**src/rtl/uart_tx_sched_pkg.sv**
```systemverilog
// Shared types and constants for the round-robin UART TX frame scheduler.
package uart_tx_sched_pkg;

    typedef enum logic [1:0] {
        IDLE = 2'd0,
        HDR  = 2'd1,
        SEND = 2'd2
    } state_t;

    localparam logic [7:0] HDR_MARK = 8'hA0;

    localparam int N_REQ_DEFAULT  = 2;
    localparam int DEPTH_DEFAULT  = 4;
    localparam int IDX_W_DEFAULT  = $clog2(N_REQ_DEFAULT);
    localparam int WIDX_W_DEFAULT = $clog2(DEPTH_DEFAULT);

    // Index width that stays at least one bit when there is a single entry.
    function automatic int idx_width(input int n);
        return (n > 1) ? $clog2(n) : 1;
    endfunction

endpackage

```
**src/rtl/uart_tx_frame_sched_arb.sv**
```systemverilog
// Rotating-priority arbiter: grants the first asserted request at or after ptr.
// Purely combinational; no state, no backpressure of its own.
module rr_arbiter_comb #(
    parameter int N_REQ = 2,
    parameter int IDX_W = $clog2(N_REQ)
) (
    input  logic [N_REQ-1:0] req,
    input  logic [IDX_W-1:0] ptr,
    output logic [N_REQ-1:0] gnt,
    output logic [IDX_W-1:0] gnt_idx,
    output logic             any
);

    logic [IDX_W:0] cand;

    always_comb begin
        gnt     = '0;
        gnt_idx = '0;
        any     = 1'b0;
        cand    = '0;
        for (int k = 0; k < N_REQ; k++) begin
            // ptr + k never exceeds 2*N_REQ-2, so one subtraction wraps it.
            cand = {1'b0, ptr} + (IDX_W+1)'(k);
            if (cand >= (IDX_W+1)'(N_REQ)) begin
                cand = cand - (IDX_W+1)'(N_REQ);
            end
            if (!any && req[cand[IDX_W-1:0]]) begin
                any                     = 1'b1;
                gnt_idx                 = cand[IDX_W-1:0];
                gnt[cand[IDX_W-1:0]]    = 1'b1;
            end
        end
    end

endmodule

```
**src/rtl/uart_tx_frame_sched.sv**
```systemverilog
// Round-robin scheduler serialising whole frames from N_REQ sources onto one TX byte stream.
// Latency: accept in cycle t -> first word valid in t+1; one IDLE bubble between frames.
// Backpressure: down_ready low holds the current word stable indefinitely. Optional header word: UART_TX_SCHED_HDR_EN.
module uart_tx_frame_sched
    import uart_tx_sched_pkg::*;
#(
    parameter int N_REQ = 2,
    parameter int WIDTH = 8,
    parameter int DEPTH = 4
) (
    input  logic                                   clk,
    input  logic                                   rst,
    input  logic [N_REQ-1:0]                       req_valid,
    output logic [N_REQ-1:0]                       req_ready,
    input  logic [N_REQ-1:0][DEPTH-1:0][WIDTH-1:0] req_data,
    output logic                                   down_valid,
    input  logic                                   down_ready,
    output logic [WIDTH-1:0]                       down_data,
    output logic [$clog2(N_REQ)-1:0]               grant_id,
    output logic                                   busy
);

    localparam int IDX_W  = $clog2(N_REQ);
    localparam int WIDX_W = idx_width(DEPTH);

    state_t                       state_q;
    state_t                       state_d;
    logic [IDX_W-1:0]             rr_ptr;
    logic [N_REQ-1:0]             gnt;
    logic [IDX_W-1:0]             gnt_idx;
    logic                         any;
    logic [WIDX_W-1:0]            word_idx;
    logic [DEPTH-1:0][WIDTH-1:0]  frame_buf;
    logic                         accept;
    logic                         last_word;
    logic                         send_hs;
    logic [WIDTH-1:0]             hdr_mark;
    logic [WIDTH-1:0]             hdr_word;

    rr_arbiter_comb #(
        .N_REQ (N_REQ),
        .IDX_W (IDX_W)
    ) u_arb (
        .req     (req_valid),
        .ptr     (rr_ptr),
        .gnt     (gnt),
        .gnt_idx (gnt_idx),
        .any     (any)
    );

    assign hdr_mark  = WIDTH'(HDR_MARK);
    assign hdr_word  = {hdr_mark[WIDTH-1:IDX_W], grant_id};
    assign last_word = (word_idx == WIDX_W'(DEPTH-1));
    assign send_hs   = (state_q == SEND) && down_ready;
    assign busy      = (state_q != IDLE);

    always_ff @(posedge clk) begin
        if (rst) begin
            state_q <= IDLE;
        end else begin
            state_q <= state_d;
        end
    end

    always_comb begin
        state_d    = state_q;
        req_ready  = '0;
        down_valid = 1'b0;
        down_data  = '0;
        accept     = 1'b0;
        case (state_q)
            IDLE: begin
                // gnt only ever marks an asserted request, so any == handshake.
                req_ready = gnt;
                accept    = any;
                if (any) begin
`ifdef UART_TX_SCHED_HDR_EN
                    state_d = HDR;
`else
                    state_d = SEND;
`endif
                end
            end
            HDR: begin
                down_valid = 1'b1;
                down_data  = hdr_word;
                if (down_ready) begin
                    state_d = SEND;
                end
            end
            SEND: begin
                down_valid = 1'b1;
                down_data  = frame_buf[word_idx];
                if (down_ready && last_word) begin
                    state_d = IDLE;
                end
            end
            default: begin
                state_d = IDLE;
            end
        endcase
    end

    always_ff @(posedge clk) begin
        if (rst) begin
            rr_ptr    <= '0;
            word_idx  <= '0;
            grant_id  <= '0;
            frame_buf <= '0;
        end else begin
            if (accept) begin
                frame_buf <= req_data[gnt_idx];
                grant_id  <= gnt_idx;
                word_idx  <= '0;
            end
            if (send_hs) begin
                if (last_word) begin
                    word_idx <= '0;
                    rr_ptr   <= (grant_id == IDX_W'(N_REQ-1)) ? '0 : grant_id + 1'b1;
                end else begin
                    word_idx <= word_idx + 1'b1;
                end
            end
        end
    end

endmodule
```
**config.mk**
```make
export PLATFORM = asap7
export DESIGN_NAME = uart_tx_frame_sched
export DESIGN_NICKNAME = d
export VERILOG_FILES = /design/src/rtl/uart_tx_sched_pkg.sv /design/src/rtl/uart_tx_frame_sched_arb.sv /design/src/rtl/uart_tx_frame_sched.sv
export SDC_FILE = /design/constraint.sdc
export NUM_CORES = 1
export LEC_CHECK = 0
export BUFFER_PORTS_ARGS = -buffer_cell BUFx2_ASAP7_75t_R
export CAP_MARGIN = 10
export CELL_PAD_IN_SITES_DETAIL_PLACEMENT = 0
export CELL_PAD_IN_SITES_GLOBAL_PLACEMENT = 1
export CORE_UTILIZATION = 30
export CORNER = BC
export CTS_BUF_LIST = BUFx4_ASAP7_75t_R BUFx8_ASAP7_75t_R
export DETAILED_ROUTE_END_ITERATION = 6
export PLACE_DENSITY = 0.68
export RECOVER_POWER = 25
export REMOVE_ABC_BUFFERS = 1
export SYNTH_ARGS = -nofsm -noshare
export SYNTH_HDL_FRONTEND = slang
export SYNTH_SLANG_ARGS = --single-unit
```
**constraint.sdc**
```tcl
# times in ps, capacitances in fF
create_clock -name clk -period 150 [get_ports clk]
set_input_delay 22.5 -clock clk [delete_from_list [all_inputs] [get_ports clk]]
set_output_delay 22.5 -clock clk [all_outputs]
set_load 1 [all_outputs]
```
==> impl_metrics.json, run 1 <==
{
  "setup.reg_to_reg.worst_slack_ps": -2,
  "diodes": 0,
  "crit_path_start": "word_idx[0]",
  "timing.rr.start": "word_idx[0]",
  "clk_pin_slew_ps": 20,
  "clock_sinks": 37,
  "gpl.final_weighted_congestion": 0.516,
  "overall_track_demand_over_capacity_in_global_routing_pct": 6.60,
  "worst_skew_pair.late_latency_ps": 43,
  "netSwitchingFraction_pct": 29.6,
  "routed-via-count": 3048,
  "crit_family": "flip-flops",
  "largest_net_degree_at_the_start_of_global_routing": 25,
  "global_route.overflow_total": 0,
  "worst_ep_required_time_ps": 128,
  "final_core_utilization_pct": 38.7,
  "final.hold.worst_slack_ps": 3.28,
  "fraction_of_the_mapped_netlist_area_in_simple_logic_gates_pct": 17.7,
  "finalMaxSlewViolations": 0,
  "io_buffers": 81,
  "setup.worst_path.end": "down_data[2]",
  "p_comb_share_pct": 35.5,
  "crit_cells": 5,
  "row_count": 40,
  "start_util_pct": 30.6,
  "critical_path.slowest_cell": "DFFHQNx2_ASAP7_75t_R",
  "synth_cell_type_count": 16,
  "period_utilization_post_route_pct": 135,
  "post-dp-hpwl_um": 653,
  "synth_seq_cells": 37,
  "vias_in_the_first_global_route": 3099,
  "synth.yosys.seq_area_share_pct": 29.8,
  "final-setup-viol-count": 13,
  "path_cells": "BUFx3 > NAND2x1 > OA211x2 > OA21x2 > BUFx2",
  "grt_setup_unrepaired": "true",
  "cts_max_path_buffers": 2,
  "dieArea_sq_um": 169,
  "finalWorstPathRequiredPeriod_ps": 203,
  "drt-total-wl_um": 917,
  "finalNetCount": 468,
  "result_of_the_run": "complete, but fails checks",
  "core_area_sq_um": 118,
  "critical_path_peak_fanout": 6,
  "worst-setup-path-type": "flop to output pin",
  "placement.setup.worst_slack_ps": -5.91,
  "fin_worst_skew_ps": 3.83,
  "wp_buf_inv": 2,
  "m3RoutedLength_um": 407,
  "area.growth.synth_to_final_pct": 26.3,
  "die-height_um": 13.0,
  "power.density_mw_per_mm2": 22500,
  "post_route_cells_drive_above_1_share_pct": 67.0,
  "arrival_ps": 180,
  "max_clock_freq_ghz": 4.93,
  "design_power_total_mw": 1.03,
  "timing.slew.headroom_pct": 89.4,
  "drt-wirelength-per-cell_um": 1.91,
  "syn-cell-area_sq_um": 36.2,
  "synth-warning-count": 1,
  "power.internal_mw": 0.724,
  "max_cap_violations": 0,
  "drt-vias-per-instance": 6.35,
  "timing.hold.worst.class": "primary input to flop",
  "detailedRoute.firstIterationViolations": 67,
  "antenna_left": 0,
  "seq_power_share_pct": 42.7,
  "timing_worst_slew_pin_value_ps": 33.9,
  "vdd_drop_max_uv": 5830,
  "h-tree-depth": 2,
  "synthesis.instances": 312,
  "m4RoutedLength_um": 68,
  "share_clk_of_total_power_pct": 21.8,
  "yosys.area_share.xor_xnor_pct": 0.442,
  "layout.cells.non_filler": 480,
  "critical_path.startpoint_type": "flop",
  "synth_comb_area_leader": "compound AO/OA/AOI/OAI gates",
  "die_width_um": 13.0,
  "dpl.cell_count": 463,
  "synthAdderAreaFrac_pct": 0,
  "m2_length_um": 402,
  "power_switching_mw": 0.304,
  "route.detailed.drc": 0,
  "placed_area_sq_um": 43.9,
  "cts-root-buf": "BUFx4_ASAP7_75t_R",
  "cts_tree": "built",
  "drtPass1Iterations": 4,
  "max_stage_delay_ps": 51,
  "reg2reg_path_depth": 4,
  "numCtsBuffers": 5,
  "io_pins": 82,
  "finalSetupTns_ps": -484,
  "power_leakage_nw": 29.5,
  "reg2reg_to": "rr_ptr",
  "timing.final.hold_violations": 0,
  "violations": "setup timing",
  "syn-mean-instance-area_sq_um": 0.116,
  "timing.critical_path.to_type": "output pin",
  "post-route-worst-setup-slack_ps": -52.8,
  "first_pass_grt_wire_length_um": 1410,
  "share_of_the_synthesized_area_in_compound_gates_ao_oa_aoi_oai_pct": 41.6,
  "finish.instance_area_sq_um": 45.8
}
==> area by class of cell <==
type | count | area, sq um
clock inverters | 3 | 0.204
fillers | 668 | 72.6
multi-input cells | 222 | 21.8
repair buffers | 109 | 9.04
inverters | 24 | 1.06
well taps | 80 | 2.33
flip-flops and latches | 37 | 10.8
clock buffers | 5 | 0.510
==> cells in the mapped netlist <==
master                count  area (sq um)
NAND2x1_ASAP7_75t_R      33          2.89
AO21x1_ASAP7_75t_R       33          2.89
AND3x1_ASAP7_75t_R        4         0.350
INVx1_ASAP7_75t_R        24          1.05
BUFx3_ASAP7_75t_R         4         0.350
OA211x2_ASAP7_75t_R      36          4.20
AND2x2_ASAP7_75t_R       34          2.97
NOR2x1_ASAP7_75t_R        1        0.0875
AOI21x1_ASAP7_75t_R       1         0.117
BUFx6f_ASAP7_75t_R        7          1.02
OAI21x1_ASAP7_75t_R       1         0.117
BUFx2_ASAP7_75t_R        19          1.39
XOR2x2_ASAP7_75t_R        1         0.160
OA21x2_ASAP7_75t_R       76          7.76
OR5x1_ASAP7_75t_R         1         0.117
DFFHQNx1_ASAP7_75t_R     37          10.8
==> state kept, by name, indices dropped and copies added (netlist names) <==
signal	cells
frame_buf	32
word_idx	2
rr_ptr	1
state_q	1
grant_id	1
==> timing repair <==
item	4_1_cts	5_1_grt
cloned	0	3
hold buffers	2	0
pin swaps	10	0
endpoints found under the hold margin	1	0
endpoints found under the setup margin	12	28
gates resized for setup	7	9
setup buffers	3	1
==> metal layers <==
metal	vias to the layer above	part of all wire, %	global-route usage (%)
M4	45	7.4	1.77
M1	1247	-	-
M7	-	0	0
M6	0	0	0
M5	0	4.3	2.37
M3	152	44	12.3
M2	1604	44	16.0
==> cells by family (layout without fill, tap and decap cells) <==
logic type | after synthesis | after routing
compound gates | 147 | 148
buf+inv | 54 | 141
xor+xnor | 1 | 1
flops | 37 | 37
simple gates | 73 | 73
==> cells in the final DEF, fill, tap and decap left out <==
| cell | count |
|---|---|
| DFFHQNx1_ASAP7_75t_R | 36 |
| AOI21x1_ASAP7_75t_R | 1 |
| NAND2x2_ASAP7_75t_R | 1 |
| AO21x1_ASAP7_75t_R | 33 |
| BUFx6f_ASAP7_75t_R | 10 |
| BUFx2_ASAP7_75t_R | 74 |
| NAND2x1_ASAP7_75t_R | 32 |
| XOR2x2_ASAP7_75t_R | 1 |
| AND3x1_ASAP7_75t_R | 4 |
| OAI21x1_ASAP7_75t_R | 1 |
| AND2x2_ASAP7_75t_R | 34 |
| BUFx4_ASAP7_75t_R | 5 |
| NOR2x1_ASAP7_75t_R | 1 |
| OR5x1_ASAP7_75t_R | 1 |
| OA211x2_ASAP7_75t_R | 36 |
| INVx1_ASAP7_75t_R | 23 |
| DFFHQNx2_ASAP7_75t_R | 1 |
| BUFx3_ASAP7_75t_R | 25 |
| INVx2_ASAP7_75t_R | 2 |
| INVx3_ASAP7_75t_R | 2 |
| OA21x2_ASAP7_75t_R | 77 |
==> worst min-delay path, delay by kind of cell <==
kind	cells	cell delay, ps
AOI/OAI and AO/OA	2	26
buffers and inverters	1	11
==> worst min path at each step <==
stage / startpoint / to / cells past startpoint
final: req_data[14] / frame_buf[14] / 3
after global routing: req_data[29] / frame_buf[29] / 3
after CTS: req_data[29] / frame_buf[29] / 3
after detailed placement: rst / state_q[1] / 2
after global placement: rst / state_q[1] / 2
after floorplan: rst / state_q[1] / 1
==> power by group through the flow <==
stage,clock network (mW),registers [mW],logic (mW)
2_1_floorplan,0,0.457,0.255
5_1_grt,0.239,0.440,0.383
6_report,0.225,0.439,0.365
3_5_place_dp,0,0.451,0.351
4_1_cts,0.227,0.438,0.360
3_3_place_gp,0,0.451,0.350
(Power assumes the default switching activity.)
==> run 2: changes to the inputs <==
--- a/config.mk
+++ b/config.mk
@@ -10,9 +10,9 @@
 export CELL_PAD_IN_SITES_DETAIL_PLACEMENT = 0
 export CELL_PAD_IN_SITES_GLOBAL_PLACEMENT = 1
-export CORE_UTILIZATION = 30
+export CORE_UTILIZATION = 37
 export CORNER = BC
 export CTS_BUF_LIST = BUFx4_ASAP7_75t_R BUFx8_ASAP7_75t_R
 export DETAILED_ROUTE_END_ITERATION = 6
-export PLACE_DENSITY = 0.68
+export PLACE_DENSITY = 0.81
 export RECOVER_POWER = 25
 export REMOVE_ABC_BUFFERS = 1
==> constraint.sdc (replaced) <==
# times in ps, capacitances in fF
create_clock -name clk -period 150 [get_ports clk]
set_input_delay 30 -clock clk [delete_from_list [all_inputs] [get_ports clk]]
set_output_delay 30 -clock clk [all_outputs]
set_load 1 [all_outputs]
==> impl_metrics.json, run 2 (synthesis results as in run 1) <==
{
  "reg2reg_to": "frame_buf[2]",
  "power_switching_mw": 0.294,
  "drt-total-wl_um": 854,
  "power.internal_mw": 0.777,
  "dpl.cell_count": 458,
  "period_utilization_post_route_pct": 137,
  "critical_path.startpoint_type": "flop",
  "gpl.final_weighted_congestion": 0.533,
  "vdd_drop_max_uv": 4690,
  "worst-setup-path-type": "flop to output pin",
  "max_clock_freq_ghz": 4.85,
  "detailedRoute.firstIterationViolations": 67,
  "final.hold.worst_slack_ps": 7.97,
  "finalNetCount": 477,
  "finalMaxSlewViolations": 0,
  "reg2reg_path_depth": 6,
  "io_buffers": 81,
  "io_pins": 82,
  "result_of_the_run": "complete, but fails checks",
  "biggestRegsByFlops": "frame_buf x32, word_idx x2",
  "start_util_pct": 37.9,
  "drtPass1Iterations": 4,
  "grt_setup_unrepaired": "true",
  "post_route_cells_drive_above_1_share_pct": 67.6,
  "fin_worst_skew_ps": 1.89,
  "finalSetupTns_ps": -860,
  "most-common-layout-cells": "OA21x2_ASAP7_75t_R (77), BUFx2_ASAP7_75t_R (75), OA211x2_ASAP7_75t_R (36), DFFHQNx1_ASAP7_75t_R (36)",
  "regArea_sq_um": 10.8,
  "largest_net_degree_at_the_start_of_global_routing": 25,
  "share_clk_of_total_power_pct": 23.0,
  "diodes": 0,
  "largest_register_ffs": 32,
  "cts_max_path_buffers": 2,
  "register_containing_the_most_flip_flops_in_the_final_layout": "frame_buf",
  "drt-vias-per-instance": 6.36,
  "seq_power_share_pct": 41.0,
  "power.density_mw_per_mm2": 22800,
  "route.detailed.drc": 0,
  "row_count": 36,
  "h-tree-depth": 2,
  "multiInputGateArea_sq_um": 22.0,
  "timing.slew.headroom_pct": 81.3,
  "area.growth.synth_to_final_pct": 29.4,
  "worst_skew_pair.late_latency_ps": 41,
  "core_area_sq_um": 95.5,
  "hold_start": "rst",
  "cts_tree": "built",
  "drt-wirelength-per-cell_um": 1.78,
  "timing.rr.start": "state_q[1]",
  "critical_path_peak_fanout": 22,
  "numCtsBuffers": 5,
  "placed_area_sq_um": 44.1,
  "final-setup-viol-count": 49,
  "timing.hold.worst.class": "primary input to flop",
  "timing_worst_slew_pin_value_ps": 59.9,
  "timing.final.hold_violations": 0,
  "routed-via-count": 3055,
  "max_cap_violations": 0,
  "die-height_um": 11.9,
  "finalWorstPathRequiredPeriod_ps": 206,
  "finish.instance_area_sq_um": 46.9,
  "layout.cells.non_filler": 480,
  "hold-path-endpoint": "state_q[1]",
  "p_comb_share_pct": 36.0,
  "cts-root-buf": "BUFx4_ASAP7_75t_R",
  "setup.reg_to_reg.worst_slack_ps": -16,
  "worstHoldPathCells": 3,
  "global_route.overflow_total": 0,
  "die_width_um": 11.9,
  "first_pass_grt_wire_length_um": 1290,
  "clk_pin_slew_ps": 16,
  "dieArea_sq_um": 142,
  "design_power_total_mw": 1.07,
  "filler_cell_count": 557,
  "overall_track_demand_over_capacity_in_global_routing_pct": 7.16,
  "layout.cells.most_common": "OA21x2_ASAP7_75t_R",
  "power_leakage_nw": 30.6,
  "arrival_ps": 176,
  "worst_ep_required_time_ps": 120,
  "clock_sinks": 37,
  "post-route-worst-setup-slack_ps": -56.1,
  "netSwitchingFraction_pct": 27.4,
  "post-dp-hpwl_um": 615,
  "vias_in_the_first_global_route": 3012,
  "antenna_left": 0,
  "timing.critical_path.to_type": "output pin",
  "violations": "setup timing"
}
## run 2: area by class of cell
type | instances | share of cell area (%)
sequential | 37 | 23.0
multi-input combinational | 223 | 46.9
timing repair buffer | 117 | 21.6
clock buffer | 7 | 1.68
tap | 72 | 4.48
inverter | 24 | 2.30
## run 2: how the worst max path moves through the flow
stage | to | from | cells past startpoint
floorplan | word_idx[0] | state_q[1] | 3
global placement | down_data[6] | word_idx[0] | 5
detailed placement | down_data[6] | word_idx[0] | 5
CTS | down_data[6] | word_idx[0] | 5
global route | down_data[2] | word_idx[0] | 5
finish | down_data[2] | word_idx[0] | 5
## run 2: what timing repair did
action | in CTS | in global routing
endpoints found under the setup margin | 12 | 48
hold buffers | 1 | 0
endpoints found under the hold margin | 1 | 0
pin swaps | 23 | 18
resized for setup | 14 | 16
setup buffers | 5 | 2
cloned | 0 | 8
## run 2: metrics by stage
stage | setup slack [ps] | utilization, %
after detailed placement | -8.32 | 46.2
after global routing | -59.4 | 49.1
final | -56.1 | 49.1
after CTS | -54.1 | 47.9
after floorplan | -90.6 | -
after global placement | -7.58 | 46.2
## run 2: per-layer routing
metal / wire length [um] / vias up / track usage [%] / share of wire (%)
M2: 342 / 1576 / 15.5 / 40
M4: 76 / 49 / 2.57 / 8.9
M6: 0 / 0 / 0 / 0
M5: 50 / 0 / 2.99 / 5.9
M7: 0 / - / 0 / 0
M1: - / 1266 / - / -
M3: 385 / 164 / 14.0 / 45
## run 2: worst max-delay path, cell delays in order, from the launching register on
cell and delay [ps]:
DFFHQNx1_ASAP7_75t_R 43, BUFx6f_ASAP7_75t_R 22, NAND2x1_ASAP7_75t_R 8, OA211x2_ASAP7_75t_R 26, OA21x2_ASAP7_75t_R 17, BUFx2_ASAP7_75t_R 14
## run 2: power by group through the flow
stage / combinational, mW / clock (mW) / sequential [mW]
final: 0.386 / 0.246 / 0.439
after global routing: 0.404 / 0.258 / 0.441
after CTS: 0.365 / 0.247 / 0.440
after detailed placement: 0.351 / 0 / 0.452
after global placement: 0.350 / 0 / 0.452
after floorplan: 0.255 / 0 / 0.457
==> run 3: changes to the inputs <==
BUFFER_PORTS_ARGS = -buffer_cell BUFx4_ASAP7_75t_R   (was -buffer_cell BUFx2_ASAP7_75t_R)
==> impl_metrics.json, run 3 (synthesis results as in run 1) <==
{
  "row_count": 36,
  "max_clock_freq_ghz": 4.70,
  "final.hold.worst_slack_ps": 8.26,
  "route.detailed.drc": 0,
  "post_route_cells_drive_above_1_share_pct": 68.6,
  "violations": "setup timing",
  "cts_max_path_buffers": 2,
  "timing.final.hold_violations": 0,
  "global_route.overflow_total": 0,
  "critical_path_peak_fanout": 8,
  "max_cap_violations": 0,
  "final_core_utilization_pct": 52.7,
  "io_pins": 82,
  "largest_net_degree_at_the_start_of_global_routing": 23,
  "result_of_the_run": "complete, but fails checks",
  "die-height_um": 11.9,
  "critical_path.startpoint_type": "flop",
  "arrival_ps": 183,
  "cts_tree": "built",
  "drt-total-wl_um": 914,
  "io_buffers": 81,
  "clk_pin_slew_ps": 18,
  "gpl.final_weighted_congestion": 0.529,
  "drt-vias-per-instance": 6.53,
  "biggestRegsByFlops": "frame_buf x32, word_idx x2",
  "design_power_total_mw": 1.11,
  "final-setup-viol-count": 45,
  "numCtsBuffers": 5,
  "worst_skew_pair.late_latency_ps": 42,
  "antenna_left": 0,
  "power_leakage_nw": 34.5,
  "layout.cells.most_common": "BUFx4_ASAP7_75t_R",
  "finalWorstPathRequiredPeriod_ps": 213,
  "worst_ep_required_time_ps": 120,
  "timing.hold.worst.class": "primary input to flop",
  "vias_in_the_first_global_route": 3058,
  "finish.instance_area_sq_um": 50.3,
  "fin_worst_skew_ps": 2.69,
  "power.density_mw_per_mm2": 22100,
  "post-dp-hpwl_um": 633,
  "largest_register_ffs": 32,
  "register_containing_the_most_flip_flops_in_the_final_layout": "frame_buf",
  "vdd_drop_max_uv": 6160,
  "most-common-layout-cells": "BUFx4_ASAP7_75t_R (78), OA21x2_ASAP7_75t_R (77), OA211x2_ASAP7_75t_R (36), DFFHQNx1_ASAP7_75t_R (36), AND2x2_ASAP7_75t_R (34)",
  "period_utilization_post_route_pct": 142,
  "start_util_pct": 37.9,
  "finalMaxSlewViolations": 0,
  "routed-via-count": 3173,
  "core_area_sq_um": 95.5,
  "timing_worst_slew_pin_value_ps": 48.3,
  "finalNetCount": 482,
  "post-route-worst-setup-slack_ps": -62.9,
  "overall_track_demand_over_capacity_in_global_routing_pct": 7.52,
  "worst-setup-path-type": "flop to output pin",
  "area.growth.synth_to_final_pct": 38.8,
  "h-tree-depth": 2,
  "clock_sinks": 37,
  "cts-root-buf": "BUFx4_ASAP7_75t_R",
  "die_width_um": 11.9,
  "drt-wirelength-per-cell_um": 1.88,
  "timing.critical_path.to_type": "output pin",
  "dieArea_sq_um": 142,
  "placed_area_sq_um": 46.6,
  "grt_setup_unrepaired": "true",
  "drtPass1Iterations": 2,
  "detailedRoute.firstIterationViolations": 36,
  "diodes": 0,
  "timing.slew.headroom_pct": 84.9,
  "first_pass_grt_wire_length_um": 1350
}
run 3: changes by cell type in the layout (fill, tap and decap cells not counted), sizes merged:
cell,previous run,this run
BUF,124,129
INV,24,26
OAI21,2,1
run 3: path summary, 6_finish.rpt:
check,start,end,slack (ps),depth (start not counted)
setup reg to reg,state_q[1],word_idx[0],-15,6
setup / recovery,word_idx[0],down_data[4],-63,5
hold / removal,rst,state_q[1],8,3
hold reg to reg,frame_buf[26],frame_buf[26],57,3
run 3: power by group:
| group | leakage [nW] | switching, mW | total [mW] | internal (mW) |
|---|---|---|---|---|
| Combinational | 28.0 | 0.159 | 0.439 | 0.280 |
| Clock | 0.522 | 0.131 | 0.231 | 0.100 |
| Sequential | 5.99 | 0.0224 | 0.440 | 0.418 |
run 3: through the flow:
step	cells	TNS, ps	worst slack (ps)
6_report	486	-823	-62.9
5_1_grt	486	-904	-66.0
4_1_cts	473	-611	-61.8
3_5_place_dp	460	-175	-15.2
3_3_place_gp	460	-192	-13.1
2_1_floorplan	282	-2738	-90.6
run 3: per-layer routing:
layer  share of wire [%]  track usage [%]  routed length [um]  vias to the layer above
M1                     -                -                   -                     1275
M2                    40             17.1                 362                     1648
M3                    46             14.6                 421                      200
M4                   9.6             2.81                  88                       50
M5                   4.5             2.28                  41                        0
M6                     0                0                   0                        0
M7                     0                0                   0                        -
run 3: critical path: stages, from the launching register on:
cell,delay [ps]
DFFHQNx2_ASAP7_75t_R,52
BUFx3_ASAP7_75t_R,23
NAND2x1_ASAP7_75t_R,7
OA211x2_ASAP7_75t_R,27
OA21x2_ASAP7_75t_R,19
BUFx6f_ASAP7_75t_R,12
run 3: area by class of cell:
type / instances / area, sq um
clock buffers: 6 / 0.612
fillers: 558 / 45.2
clock inverters: 2 / 0.117
repair buffers: 123 / 13.6
inverters: 24 / 1.06
well taps: 72 / 2.10
multi-input cells: 222 / 22.0
flip-flops and latches: 37 / 10.8
run 3: what timing repair did:
item                                    CTS  global route
hold endpoints to repair                  1             0
endpoints found under the setup margin   12            35
setup buffers                             4             4
gates resized for setup                  15            29
hold buffers                              1             0
pin swaps                                 9            19
cloned                                    0             9
